<file path="src/rtl/ddr_fifo_test_pkg.sv">
// Shared constants and FSM state type for the DDR FIFO pattern generator
// and the downstream correctness checker.
package ddr_fifo_test_pkg;

    localparam int PATTERN_W = 48;
    localparam int CNT_LSB_W = 32;
    localparam int MIRROR_W  = 16;

    localparam logic [CNT_LSB_W-1:0] WRAP_VALUE = 32'hFFFF_FFFF;

    typedef enum logic [1:0] {
        IDLE     = 2'd0,
        RUN      = 2'd1,
        STOPPING = 2'd2,
        DONE     = 2'd3
    } state_t;

    // Reference pattern: counter in the low bits, its low half mirrored on top.
    function automatic logic [PATTERN_W-1:0] pattern_of(input logic [CNT_LSB_W-1:0] cnt);
        return {cnt[MIRROR_W-1:0], cnt};
    endfunction

endpackage

</file>
<file path="src/rtl/ddr_fifo_pattern_gen_if.sv">
// Word stream from the pattern generator to the DDR FIFO write side.
interface ddr_fifo_pattern_gen_if;
    import ddr_fifo_test_pkg::*;

    // A word moves on a clock edge where data_valid && data_ready. Once
    // data_valid is high, data and data_valid hold until that edge; only
    // reset may drop data_valid without a transfer.
    logic [PATTERN_W-1:0] data;
    logic                 data_valid;
    logic                 data_ready;

    modport master (output data, output data_valid, input data_ready);
    modport slave  (input data, input data_valid, output data_ready);

endinterface

</file>
<file path="src/rtl/pattern_word_fmt.sv">
// Builds one 48-bit pattern word from the counter, optionally corrupting
// bit 0 so both the continuity and mirror checks downstream trip.
module pattern_word_fmt
    import ddr_fifo_test_pkg::*;
(
    input  logic [CNT_LSB_W-1:0] cnt,
    input  logic                 inject,
    output logic [PATTERN_W-1:0] word
);

    always_comb begin
        word    = pattern_of(cnt);
        word[0] = cnt[0] ^ inject;
    end

endmodule

</file>
<file path="src/rtl/ddr_fifo_pattern_gen.sv">
// Pattern generator top: run control FSM, counters, error injection and the
// valid/ready source towards the DDR FIFO.
module ddr_fifo_pattern_gen
    import ddr_fifo_test_pkg::*;
#(
    parameter int                   CNT_W      = 32,
    parameter logic [CNT_LSB_W-1:0] SEED       = 32'h0000_0000,
    parameter int unsigned          NUM_CYCLES = 0
) (
    input  logic                  clk,
    input  logic                  rst_n,
    input  logic                  start,
    input  logic                  stop,
    input  logic                  hold,
    input  logic                  inject_err,
    ddr_fifo_pattern_gen_if.master bus,
    output logic                  busy,
    output logic                  done,
    output logic [CNT_W-1:0]      word_cnt,
    output logic [CNT_W-1:0]      cycle_num,
    output state_t                fsm_state
);

    localparam logic [CNT_W-1:0] NUM_CYCLES_C = CNT_W'(NUM_CYCLES);
    localparam logic [CNT_W-1:0] CNT_ONE      = CNT_W'(1);

    state_t               state;
    logic [CNT_LSB_W-1:0] cnt;
    logic                 err_pend;

    logic                 transfer;
    logic                 wrap_hit;
    logic                 auto_done;
    logic                 load;
    logic [CNT_LSB_W-1:0] next_cnt;
    logic [CNT_W-1:0]     word_cnt_inc;
    logic [CNT_W-1:0]     cycle_num_inc;
    logic [CNT_W-1:0]     cycle_num_nxt;
    logic [PATTERN_W-1:0] next_word;

    assign transfer = bus.data_valid && bus.data_ready;

    // Wraps are counted on the counter, so an injected bit flip never
    // creates or hides a wrap.
    assign wrap_hit      = (cnt == WRAP_VALUE);
    assign word_cnt_inc  = (word_cnt == '1) ? word_cnt : word_cnt + CNT_ONE;
    assign cycle_num_inc = (cycle_num == '1) ? cycle_num : cycle_num + CNT_ONE;
    assign cycle_num_nxt = wrap_hit ? cycle_num_inc : cycle_num;

    assign auto_done = (state == RUN) && transfer && wrap_hit &&
                       (NUM_CYCLES_C != '0) && (cycle_num != '1) &&
                       (cycle_num_inc == NUM_CYCLES_C);

    // Stop and auto-stop both take priority over presenting a new word.
    assign load = (state == RUN) && !stop && !auto_done && !hold &&
                  (!bus.data_valid || transfer);

    assign next_cnt = transfer ? cnt + 32'd1 : cnt;

    pattern_word_fmt u_fmt (
        .cnt    (next_cnt),
        .inject (err_pend),
        .word   (next_word)
    );

    assign fsm_state = state;

    always_ff @(posedge clk or negedge rst_n) begin
        if (!rst_n) begin
            state          <= IDLE;
            cnt            <= SEED;
            bus.data       <= '0;
            bus.data_valid <= 1'b0;
            busy           <= 1'b0;
            done           <= 1'b0;
            word_cnt       <= '0;
            cycle_num      <= '0;
            err_pend       <= 1'b0;
        end else begin
            // A pulse landing on a load edge arms the word after this one.
            err_pend <= load ? inject_err : (err_pend | inject_err);

            if (load) begin
                bus.data       <= next_word;
                bus.data_valid <= 1'b1;
            end

            case (state)
                IDLE, DONE: begin
                    if (start) begin
                        state     <= RUN;
                        busy      <= 1'b1;
                        done      <= 1'b0;
                        cnt       <= SEED;
                        word_cnt  <= '0;
                        cycle_num <= '0;
                    end
                end

                RUN: begin
                    if (transfer) begin
                        cnt       <= next_cnt;
                        word_cnt  <= word_cnt_inc;
                        cycle_num <= cycle_num_nxt;
                    end
                    if (stop) begin
                        if (bus.data_valid && !bus.data_ready) begin
                            state <= STOPPING;
                        end else begin
                            state          <= IDLE;
                            busy           <= 1'b0;
                            bus.data_valid <= 1'b0;
                        end
                    end else if (auto_done) begin
                        state          <= DONE;
                        busy           <= 1'b0;
                        done           <= 1'b1;
                        bus.data_valid <= 1'b0;
                    end else if (!load && transfer) begin
                        bus.data_valid <= 1'b0;
                    end
                end

                STOPPING: begin
                    if (transfer) begin
                        cnt            <= next_cnt;
                        word_cnt       <= word_cnt_inc;
                        cycle_num      <= cycle_num_nxt;
                        state          <= IDLE;
                        busy           <= 1'b0;
                        bus.data_valid <= 1'b0;
                    end
                end

                default: state <= IDLE;
            endcase
        end
    end

    a_stall_stable: assert property (
        @(posedge clk) disable iff (!rst_n)
        (bus.data_valid && !bus.data_ready) |=> (bus.data_valid && $stable(bus.data))
    );

endmodule

</file>
<file path="src/flat_wrapper.sv">
// flat-port wrapper written by rule: the top's interface ports become plain ports
module ddr_fifo_pattern_gen_flat import ddr_fifo_test_pkg::*;
#(
    parameter int                   CNT_W      = 32,
    parameter logic [CNT_LSB_W-1:0] SEED       = 32'h0000_0000,
    parameter int unsigned          NUM_CYCLES = 0
)
  (clk, rst_n, start, stop, hold, inject_err, busy, done, word_cnt, cycle_num, fsm_state, bus_data, bus_data_valid, bus_data_ready);
  ddr_fifo_pattern_gen_if bus_i ();
  input  logic clk;
  input  logic rst_n;
  input  logic start;
  input  logic stop;
  input  logic hold;
  input  logic inject_err;
  output logic busy;
  output logic done;
  output logic [CNT_W-1:0] word_cnt;
  output logic [CNT_W-1:0] cycle_num;
  output state_t fsm_state;
  output wire logic [$bits(bus_i.data)-1:0] bus_data;
  output wire logic [$bits(bus_i.data_valid)-1:0] bus_data_valid;
  input wire logic [$bits(bus_i.data_ready)-1:0] bus_data_ready;
  assign bus_data = bus_i.data;
  assign bus_data_valid = bus_i.data_valid;
  assign bus_i.data_ready = bus_data_ready;
  ddr_fifo_pattern_gen #(.CNT_W(CNT_W), .SEED(SEED), .NUM_CYCLES(NUM_CYCLES)) u_core (.clk(clk), .rst_n(rst_n), .start(start), .stop(stop), .hold(hold), .inject_err(inject_err), .bus(bus_i), .busy(busy), .done(done), .word_cnt(word_cnt), .cycle_num(cycle_num), .fsm_state(fsm_state));
endmodule
</file>
<file path="config.mk">
export PLATFORM = ihp-sg13g2
export DESIGN_NAME = ddr_fifo_pattern_gen_flat
export DESIGN_NICKNAME = d
export VERILOG_FILES = /design/src/rtl/ddr_fifo_test_pkg.sv /design/src/rtl/ddr_fifo_pattern_gen_if.sv /design/src/rtl/pattern_word_fmt.sv /design/src/rtl/ddr_fifo_pattern_gen.sv /design/src/flat_wrapper.sv
export SDC_FILE = /design/constraint.sdc
export NUM_CORES = 1
export LEC_CHECK = 0
export ABC_AREA = 1
export BUFFER_PORTS_ARGS = -buffer_cell sg13g2_buf_2
export CAP_MARGIN = 20
export CORE_AREA = 18 18 168 171
export CTS_CLUSTER_DIAMETER = 60
export DETAILED_ROUTE_END_ITERATION = 16
export DIE_AREA = 0 0 186 189
export PLACE_DENSITY = 0.9
export SLEW_MARGIN = 10
export SYNTH_ARGS = -nofsm -noshare
export SYNTH_HDL_FRONTEND = slang
export SYNTH_HIERARCHICAL = 1
export SYNTH_SLANG_ARGS = --single-unit
</file>
<file path="constraint.sdc">
create_clock -name clk -period 5.95 [get_ports clk]
set_input_delay 0.8925 -clock clk [delete_from_list [all_inputs] [get_ports clk]]
set_output_delay 0.8925 -clock clk [all_outputs]
set_load 0.01 [all_outputs]
</file>
==> results.md, run 1 <==
* Sinks on Clock Net at 149
* Setup violations, final at 0
* Kind of critical path: flip-flop to flip-flop
* Logic gate share of total power at 15.1%
* Internal power at 2.46 mW
* Number of cells on the worst hold path at 2
* Total setup buffers inserted after CTS at 0
* Category of the worst setup path launch point: flip-flop
* Avg Cell Area, Syn at 16.6 µm²
* Worst hold margin at 0.301 ns
* Sequential share of power at 48.5%
* Cts-stage hold buffer count at 0
* Proportion of power drawn by the clock network at 36.4%
* Sum of negative setup slack at 0 ns
* Warnings, synthesis at 5
* FF+latch count, synth at 149
* Setup slack of the critical path after layout at 2.00 ns
* Leading cell type in the layout, fill and taps excluded: dfrbpq_1
* Final Instance Area at 16100 µm²
* Vias per cell at 6.18
* Total of cells resized after clock tree synthesis at 0
* Growth of design area from synthesis to finish at 18.2%
* Total power at 3.16 mW
* Worst IR Drop VDD at 0.00173 V
* Final period demand of the worst path at 3.95 ns
* Switching power share of the total at 22.2%
* Sw power at 0.703 mW
* Longest Clk Path Bufs at 3
* Fraction of the yosys area taken by sequential cells at 53.5%
* Destination of the worst hold path: u_core/busy
* Clock insertion delay at the later pin of the skew report at 0.36 ns
* RR Endpoint: u_core/cycle_num[14]
* Number of buffers and inverters on the critical path at 2
* Unrepaired setup endpoints after global routing: no
* Site Rows at 40
* Cell Area, Synth at 13600 µm²
* Metal4 Wirelength at 860 µm
* Routed length on Metal3 at 11300 µm
* Worst Setup End Kind: flip-flop
* Relative slew slack at 80.9%
* Port Buffer Count at 122
* I/O pin total at 124
* Worst path top cell family by delay: simple AND/OR/NAND/NOR gates
* Ratio of cells with drive above 1 in the final layout at 19.0%
* Highest routed metal layer: Metal5
* Final cell utilization of the core at 71.2%
* Grt total ovfl at 0
* Post-DR wirelength/cell at 26.2 µm
* Power density over cell area at 196 nW/µm²
* Iter 0 DRT Violations at 430
* Antenna Violating Nets Remaining at 0
* Number of well taps at 0
* Placer congestion estimate at 0.531
* Synthesized Nets at 830
* Total via count after detailed routing at 6127
* Post-detail-place hpwl at 19100 µm
* Die ar. at 35200 µm²
* Number of max-capacitance violations reported at 0
* Instance count after placement with tap cells included at 932
* Pin count of the biggest net entering global routing at 17
* Post-route fraction of the period consumed by the critical path at 66.4%
* Sum of routed wire length over all layers at 26000 µm
* Area of placed instances at 14600 µm²
* Horizontal extent of the die at 186 µm
* Worst reg2reg setup slack at 2.00 ns
* Count of distinct cell types in the synthesized netlist at 30
* Cell at the root of the clock tree: buf_8
* Number of cells in the finished layout apart from fillers at 992
* Startpoint of the lowest-slack register-to-register path: u_core/cycle_num[0]
* Start point of the worst min-delay path: u_core/busy
* Gate count after technology mapping at 823
* Final hold violation count at 0
* Arr. time, crit path at 4.19 ns
* Number of DRC violations after detailed routing at 0
* All-Layer GR Usage at 9.88%
* Leakage at 529 nW
* Nets@finish at 990
* Highest net fanout along the worst path at 8
* Number of search-and-repair iterations in the first detailed-routing pass at 4
* Die height at 189 µm
* Top flip-flop cell by instance count after synthesis: dfrbpq_1
* Wire length of the first global-routing pass at 41200 µm
* CP max-delay cell: nand4_1
* Clk slew on worst S/H paths at 0.02 ns
* Worst r2r path cells at 18
* DRT Metal2 WL at 13800 µm
* Max-slew violation total from the final report at 0
* Max incr delay on CP at 0.36 ns
* Clock Skews at 0.00644 ns
* Number of buffers added by the clock tree synthesis step at 49
* Initial antenna violation count at 0
* Initial Utilization at 60.2%
* Total inserted antenna cells at 0
* Worst path cell trace: nand2_2 -> nor3_2 -> nand4_1 -> nor3_2 -> nand4_1 -> nor3_2 -> nand4_1 -> nor3_2 -> nand4_1 -> nor3_2 -> nand4_1 -> nor3_2 -> nand4_1 -> nand2_2 -> buf_1 -> buf_1 -> nand3_1 -> nand2_1
* Failing checks: fanout limit
* Floorplan core area at 22600 µm²
* CTS HTree Levels at 5
* Fmax at 253 MHz
* Slew of the pin with the lowest slew margin at 0.479 ns
* Run status: finished with violations
* WP data required at 6.19 ns
* Class of the tightest hold or removal check: flip-flop to flip-flop
* TritonCTS clock tree: built
* Number of global-route vias before repair at 6191
* Most frequent cells in the layout: dfrbpq_1 (149), buf_2 (122), inv_1 (110), nand2_1 (84), nand3_1 (71)
* DP Worst Slack at 2.19 ns
* Pins over their fanout limit at 1
[registers in the layout (all words and copies together) (netlist names)]
name,count
u_core/bus.data,48
u_core/cnt,32
u_core/cycle_num,32
u_core/word_cnt,32
u_core/fsm_state,2
u_core/bus.data_valid,1
u_core/busy,1
u_core/err_pend,1
[synthesized netlist by cell type, types with 11 or more instances]
| master | n | area share (%) |
|---|---|---|
| mux2_1 | 48 | 6.4 |
| o21ai_1 | 51 | 3.4 |
| nor3_1 | 19 | 1.3 |
| xnor2_1 | 38 | 4.0 |
| nand2_1 | 84 | 4.5 |
| a21oi_1 | 36 | 2.4 |
| nand3_1 | 71 | 4.7 |
| inv_1 | 99 | 4.0 |
| dfrbpq_1 | 149 | 54 |
| nor4_1 | 11 | 0.88 |
| nor2_1 | 40 | 2.1 |
| nor2b_1 | 12 | 0.80 |
| buf_1 | 69 | 3.7 |
| nand4_1 | 31 | 2.5 |
| nand2b_1 | 14 | 0.93 |
[power by group through the flow]
| stage | Sequential [mW] | Clock, mW | Combinational (mW) |
|---|---|---|---|
| global placement | 1.54 | 0 | 0.467 |
| CTS | 1.53 | 1.16 | 0.481 |
| finish | 1.53 | 1.15 | 0.479 |
| floorplan | 1.55 | 0 | 0.277 |
| detailed placement | 1.54 | 0 | 0.478 |
| global route | 1.54 | 1.21 | 0.531 |
[worst reg2reg max path, stage by stage, from the launching register on]
cell and delay [ns]:
dfrbpq_1 0.22, nand2_2 0.11, nor3_2 0.16, nand4_1 0.24
nor3_2 0.18, nand4_1 0.24, nor3_2 0.21, nand4_1 0.27
nor3_2 0.22, nand4_1 0.28, nor3_2 0.23, nand4_1 0.23
nor3_2 0.17, nand4_1 0.36, nand2_2 0.13, buf_1 0.19
buf_1 0.20, nand3_1 0.13, nand2_1 0.06
[worst max path at each step]
stage,from,endpoint,cells past startpoint
4_1_cts,u_core/cycle_num[0],u_core/cycle_num[14],18
3_3_place_gp,bus_data_ready,u_core/bus.data[31],22
3_5_place_dp,u_core/cycle_num[0],u_core/cycle_num[3],18
2_1_floorplan,bus_data_ready,u_core/bus.data[31],22
5_1_grt,u_core/cycle_num[0],u_core/cycle_num[14],18
6_report,u_core/cycle_num[0],u_core/cycle_num[14],18
[cells by family after synthesis]
| kind of cell | share of synthesized area (%) |
|---|---|
| compound gates | 6.45 |
| buf+inv | 9.02 |
| simple gates | 19.7 |
| mux | 6.39 |
| other cells | 0.0532 |
| flops | 53.5 |
| xor+xnor | 4.90 |
[area by class of cell]
type / count / area [µm²]
Timing Repair Buffer: 191 / 1610
Fill cell: 977 / 6520
Sequential cell: 149 / 7300
Clock buffer: 49 / 1500
Inverter: 100 / 546
Tie cell: 1 / 7.26
Multi-Input combinational cell: 491 / 5100
Clock inverter: 11 / 59.9
[per-layer routing]
metal,vias up,GRT usage (%)
Metal5,-,0
Metal4,4,0.324
Metal3,183,15.1
Metal2,2797,25.1
Metal1,3143,-
No activity file was read; power rests on OpenSTA's default activity.
==> run 2, diff against run 1 <==
--- a/config.mk
+++ b/config.mk
@@ -8,11 +8,11 @@
 export ABC_AREA = 1
 export BUFFER_PORTS_ARGS = -buffer_cell sg13g2_buf_2
 export CAP_MARGIN = 20
-export CORE_AREA = 18 18 168 171
+export CORE_AREA = 18 18 173 176
 export CTS_CLUSTER_DIAMETER = 60
 export DETAILED_ROUTE_END_ITERATION = 16
-export DIE_AREA = 0 0 186 189
-export PLACE_DENSITY = 0.9
+export DIE_AREA = 0 0 191 194
+export PLACE_DENSITY = 0.86
 export SLEW_MARGIN = 10
 export SYNTH_ARGS = -nofsm -noshare
 export SYNTH_HDL_FRONTEND = slang
==> constraint.sdc (replaced) <==
create_clock -name clk -period 4 [get_ports clk]
set_input_delay 0.6 -clock clk [delete_from_list [all_inputs] [get_ports clk]]
set_output_delay 0.6 -clock clk [all_outputs]
set_load 0.01 [all_outputs]
==> run 2 against run 1 <==
The flow still finishes with violations (fanout limit). Critical path depth increased by 2. Highest routed layer is now Metal4. Final area is essentially flat. Routed wire length down 2.9%. Die area rose by 5.4%. Core utilization fell by 3.9 points. Critical endpoint is now u_core/cycle_num[24]. Non-clock buffer count increased by 1. Worst setup slack worse by 1.6 ns. Hold slack better by 0.0025 ns.
==> results.md, run 2 (same netlist as run 1, synthesis figures left out) <==
* Post-DR wirelength/cell at 25.4 µm
* Max-slew violation total from the final report at 0
* I/O pin total at 124
* Initial antenna violation count at 0
* Horizontal extent of the die at 191 µm
* Initial Utilization at 56.9%
* CP max-delay cell: nand4_1
* Floorplan core area at 24000 µm²
* Failing checks: fanout limit
* RR Endpoint: u_core/cycle_num[24]
* Number of well taps at 0
* Leakage at 608 nW
* Number of max-capacitance violations reported at 0
* Die height at 194 µm
* Post-detail-place hpwl at 18900 µm
* Total of cells resized after clock tree synthesis at 0
* Metal4 Wirelength at 610 µm
* Worst IR Drop VDD at 0.00290 V
* Site Rows at 41
* Post-route fraction of the period consumed by the critical path at 91.0%
* Number of search-and-repair iterations in the first detailed-routing pass at 4
* WP data required at 4.25 ns
* All-Layer GR Usage at 9.23%
* Iter 0 DRT Violations at 300
* Relative slew slack at 77.7%
* Ratio of cells with drive above 1 in the final layout at 19.0%
* Worst r2r path cells at 20
* Final cell utilization of the core at 67.4%
* Pins over their fanout limit at 1
* Sum of negative setup slack at 0 ns
* Placer congestion estimate at 0.514
* Sinks on Clock Net at 149
* Cell at the root of the clock tree: buf_8
* TritonCTS clock tree: built
* Worst Setup End Kind: flip-flop
* Total number of cells along the worst setup path at 20
* Category of the worst setup path launch point: flip-flop
* Worst hold margin at 0.303 ns
* Total via count after detailed routing at 6040
* Wire length of the first global-routing pass at 39700 µm
* Setup violations, final at 0
* CP startpoint: u_core/cycle_num[0]
* Power density over cell area at 291 nW/µm²
* Pin count of the biggest net entering global routing at 17
* Number of flip-flops under the largest register name at 48
* Leading cell type in the layout, fill and taps excluded: dfrbpq_1
* Routed length on Metal3 at 11500 µm
* Worst reg2reg setup slack at 0.36 ns
* Final hold violation count at 0
* Run status: finished with violations
* Worst path cell trace: nand2_2 -> nor3_2 -> nand4_1 -> buf_2 -> nor3_2 -> nand4_1 -> nor3_2 -> nand4_1 -> nor3_2 -> nand4_1 -> nor3_2 -> nand4_1 -> nor3_2 -> nand4_1 -> buf_1 -> nand2_2 -> buf_1 -> buf_1 -> nand3_1 -> nand2_1
* Longest Clk Path Bufs at 3
* Grt total ovfl at 0
* Number of buffers and inverters on the critical path at 4
* Filler cell count in the final layout at 1078
* CTS HTree Levels at 5
* Worst setup path end: u_core/cycle_num[24]
* Die ar. at 37100 µm²
* Final period demand of the worst path at 3.64 ns
* Growth of design area from synthesis to finish at 18.3%
* Port Buffer Count at 122
* Startpoint of the lowest-slack register-to-register path: u_core/cycle_num[0]
* Arr. time, crit path at 3.88 ns
* Highest net fanout along the worst path at 8
* Clock Skews at 0.00701 ns
* Most frequent cells in the layout: dfrbpq_1 (149), buf_2 (123), inv_1 (110), nand2_1 (84), nand3_1 (71)
* Class of the tightest hold or removal check: flip-flop to flip-flop
* Fmax at 275 MHz
* Antenna Violating Nets Remaining at 0
* Number of global-route vias before repair at 6176
* Kind of critical path: flip-flop to flip-flop
* Total inserted antenna cells at 0
* Clock insertion delay at the later pin of the skew report at 0.37 ns
* DRT Metal2 WL at 13100 µm
* Register with the highest flop count: u_core/bus.data
* Clk slew on worst S/H paths at 0.03 ns
* Nets@finish at 991
* Slew of the pin with the lowest slew margin at 0.558 ns
* Sum of routed wire length over all layers at 25200 µm
* Vias per cell at 6.08
* Max incr delay on CP at 0.25 ns
* Number of DRC violations after detailed routing at 0
* Worst path top cell family by delay: simple AND/OR/NAND/NOR gates
* Unrepaired setup endpoints after global routing: no
* Number of buffers added by the clock tree synthesis step at 49
==> run 2: through the flow <==
| step | cell area [µm²] | cells | setup slack (ns) | power [mW] |
|---|---|---|---|---|
| 6_report | 16100 | 993 | 0.362 | 4.69 |
| 5_1_grt | 16100 | 993 | 0.0399 | 4.87 |
| 4_1_cts | 16100 | 991 | 0.372 | 4.72 |
| 3_5_place_dp | 14600 | 931 | 0.425 | 3.00 |
| 3_3_place_gp | 14600 | 931 | 0.677 | 2.98 |
| 2_1_floorplan | 13600 | 823 | 1.14 | 2.72 |
==> run 2: layout make-up <==
| class | instances | area [µm²] | share of cell area (%) |
|---|---|---|---|
| flip-flops and latches | 149 | 7300 | 45.2 |
| clock inverters | 11 | 59.9 | 0.371 |
| clock buffers | 49 | 1500 | 9.32 |
| inverters | 100 | 546 | 3.39 |
| multi-input cells | 491 | 5100 | 31.6 |
| repair buffers | 192 | 1620 | 10.0 |
| tie cells | 1 | 7.26 | 0.0450 |
==> run 2: tightest hold or removal path, stage by stage, from the launching register on <==
cell	delay (ns)
dfrbpq_1	0.18
inv_1	0.03
o21ai_1	0.06
==> run 2: how the worst min path moves through the flow <==
stage / start / endpoint / slack, ns / cells after the start
finish: u_core/busy / u_core/busy / 0.30 / 2
floorplan: u_core/cnt[23] / u_core/cnt[23] / 0.29 / 2
global placement: u_core/busy / u_core/busy / 0.29 / 2
global route: u_core/busy / u_core/busy / 0.31 / 2
CTS: u_core/busy / u_core/busy / 0.30 / 2
detailed placement: u_core/busy / u_core/busy / 0.30 / 2
==> run 2: per-layer routing <==
| metal | global-route usage [%] | part of all wire, % | vias to the layer above |
|---|---|---|---|
| Metal5 | 0 | 0 | - |
| Metal4 | 0 | 2.4 | 0 |
| Metal3 | 15.0 | 46 | 136 |
| Metal2 | 22.8 | 52 | 2766 |
| Metal1 | - | - | 3138 |
==> run 2: report_power, final <==
part           switching [mW]  total [mW]  internal, mW
clock                   0.521        1.71          1.19
sequential             0.0575        2.28          2.22
combinational           0.462       0.701         0.238
==> run 2: what timing repair did <==
item,in CTS,in global routing
setup buffers,0,2
endpoints found under the setup margin,0,7
hold buffers,0,0
hold endpoints to repair,0,0
==> run 3, diff against run 2 <==
--- a/config.mk
+++ b/config.mk
@@ -6,7 +6,7 @@
 export NUM_CORES = 1
 export LEC_CHECK = 0
 export ABC_AREA = 1
-export BUFFER_PORTS_ARGS = -buffer_cell sg13g2_buf_2
+export BUFFER_PORTS_ARGS = -buffer_cell sg13g2_buf_4
 export CAP_MARGIN = 20
 export CORE_AREA = 18 18 173 176
 export CTS_CLUSTER_DIAMETER = 60
==> run 3 against run 2 <==
The flow still finishes with violations (fanout limit). Worst setup slack worse by 0.090 ns. Critical path depth down 1. Non-clock buffer count rose by 5. Total power rose by 1.3%. First-iteration DRC count is 15% higher. Register-to-register slack lost 0.09 ns. Global-route usage grew 0.17 points. Clock skew fell by 0.00064 ns. Die area is the same. Via count about the same. Final area is 4.4% higher. Largest cell class unchanged. Highest routed layer unchanged.
==> results.md, run 3 (same netlist as run 1, synthesis figures left out) <==
* Run status: finished with violations
* Failing checks: fanout limit
* Initial antenna violation count at 0
* Final hold violation count at 0
* Leading cell type in the layout, fill and taps excluded: dfrbpq_1
* Slew of the pin with the lowest slew margin at 0.518 ns
* Number of well taps at 0
* Floorplan core area at 24000 µm²
* Number of max-capacitance violations reported at 0
* Internal power at 3.72 mW
* Worst r2r path cells at 19
* TritonCTS clock tree: built
* Horizontal extent of the die at 191 µm
* Switching power share of the total at 21.9%
* WP data required at 4.25 ns
* Number of flip-flops under the largest register name at 48
* Number of DRC violations after detailed routing at 0
* Clock Skews at 0.00637 ns
* Growth of design area from synthesis to finish at 23.5%
* Sinks on Clock Net at 149
* Worst Setup End Kind: flip-flop
* Wire length of the first global-routing pass at 40700 µm
* Logic gate share of total power at 16.0%
* CP startpoint: u_core/cycle_num[0]
* I/O pin total at 124
* Post-DR wirelength/cell at 25.6 µm
* Pin count of the biggest net entering global routing at 17
* Most frequent cells in the layout: dfrbpq_1 (149), buf_4 (122), inv_1 (110), nand2_1 (84), buf_1 (72)
* Die height at 194 µm
* Clk slew on worst S/H paths at 0.03 ns
* Highest net fanout along the worst path at 8
* Sum of routed wire length over all layers at 25600 µm
* Pins over their fanout limit at 1
* Cell at the root of the clock tree: buf_8
* Die ar. at 37100 µm²
* Arr. time, crit path at 3.98 ns
* Longest Clk Path Bufs at 3
* Number of buffers added by the clock tree synthesis step at 49
* Site Rows at 41
* Setup slack of the critical path after layout at 0.272 ns
* Iter 0 DRT Violations at 345
* Final period demand of the worst path at 3.73 ns
* Initial Utilization at 56.9%
* Kind of critical path: flip-flop to flip-flop
* Antenna Violating Nets Remaining at 0
* Sw power at 1.04 mW
* DP Worst Slack at 0.289 ns
* Leakage at 580 nW
* Final cell utilization of the core at 70.3%
* Port Buffer Count at 122
* CTS HTree Levels at 5
* Nets@finish at 996
* Register with the highest flop count: u_core/bus.data
* Number of global-route vias before repair at 6205
* Class of the tightest hold or removal check: flip-flop to flip-flop
* RR Endpoint: u_core/cycle_num[20]
* Worst setup path end: u_core/cycle_num[20]
* Ratio of cells with drive above 1 in the final layout at 19.1%
* Setup violations, final at 0
* Total via count after detailed routing at 6041
* Number of cells in the finished layout apart from fillers at 998
* Number of search-and-repair iterations in the first detailed-routing pass at 4
* Fmax at 268 MHz
* Startpoint of the lowest-slack register-to-register path: u_core/cycle_num[0]
* Post-route fraction of the period consumed by the critical path at 93.2%
* Sequential share of power at 48.1%
* Grt total ovfl at 0
* Proportion of power drawn by the clock network at 35.9%
* Vias per cell at 6.05
* Total of cells resized after clock tree synthesis at 0
* Power density over cell area at 283 nW/µm²
* Relative slew slack at 79.3%
* Worst IR Drop VDD at 0.00421 V
* All-Layer GR Usage at 9.40%
* Total inserted antenna cells at 0
* Clock insertion delay at the later pin of the skew report at 0.37 ns
* Worst hold margin at 0.314 ns
* Placer congestion estimate at 0.514
* Category of the worst setup path launch point: flip-flop
* Worst reg2reg setup slack at 0.27 ns
* Max-slew violation total from the final report at 0
* Post-detail-place hpwl at 19200 µm
* Sum of negative setup slack at 0 ns
* Instance count after placement with tap cells included at 932
run 3: cell count changes in the layout (fill, tap and decap cells not counted):
cell / delta
buf_2: -120
buf_1: +3
buf_4: +122
run 3: power groups by stage:
stage / clock [mW] / sequential [mW] / combinational [mW]
6_report: 1.71 / 2.29 / 0.762
5_1_grt: 1.80 / 2.30 / 0.837
4_1_cts: 1.72 / 2.29 / 0.769
3_5_place_dp: 0 / 2.30 / 0.765
3_3_place_gp: 0 / 2.30 / 0.754
2_1_floorplan: 0 / 2.31 / 0.412
run 3: per-layer routing:
layer	track usage (%)	vias to the layer above	wire length (µm)
Metal1	-	3143	-
Metal2	24.2	2767	13700
Metal3	14.6	131	11200
Metal4	0	0	745
Metal5	0	-	0
run 3: repair_timing:
action                                  4_1_cts  5_1_grt
hold buffers                                  0        0
endpoints found under the setup margin        0       28
setup buffers                                 0        6
run 3: worst min-delay path by stage:
stage               depth (start not counted)                 start                    to  slack [ns]
finish                                      2  u_core/cycle_num[23]  u_core/cycle_num[23]        0.31
global route                                1    u_core/bus.data[4]    u_core/bus.data[4]        0.33
CTS                                         2   u_core/word_cnt[29]   u_core/word_cnt[29]        0.32
detailed placement                          2    u_core/word_cnt[4]    u_core/word_cnt[4]        0.30
global placement                            2   u_core/cycle_num[3]   u_core/cycle_num[3]        0.30
floorplan                                   2        u_core/cnt[23]        u_core/cnt[23]        0.29
run 3: final cells by class:
| class | count | area, µm² |
|---|---|---|
| tie | 1 | 7.26 |
| clock buffer | 49 | 1500 |
| clock inverter | 11 | 59.9 |
| sequential | 149 | 7300 |
| timing repair buffer | 197 | 2320 |
| inverter | 100 | 546 |
| fill | 1053 | 7120 |
| multi-input combinational | 491 | 5100 |
run 3: stage by stage:
| stage | power [mW] | area (µm²) |
|---|---|---|
| 6_report | 4.76 | 16800 |
| 5_1_grt | 4.94 | 16800 |
| 4_1_cts | 4.78 | 16800 |
| 3_5_place_dp | 3.07 | 15200 |
| 3_3_place_gp | 3.05 | 15200 |
| 2_1_floorplan | 2.72 | 13600 |
run 3: critical path: stages (launching register included):
cell,delay [ns]
dfrbpq_1,0.24
nand2_2,0.11
nor3_2,0.17
nand4_1,0.26
nor3_2,0.19
nand4_1,0.26
nor3_2,0.20
nand4_1,0.15
buf_2,0.11
nor3_2,0.15
nand4_1,0.24
nor3_2,0.20
nand4_1,0.25
nor3_2,0.19
nand4_1,0.27
nand2_2,0.13
buf_1,0.14
buf_1,0.19
nand3_1,0.11
nand2_1,0.04
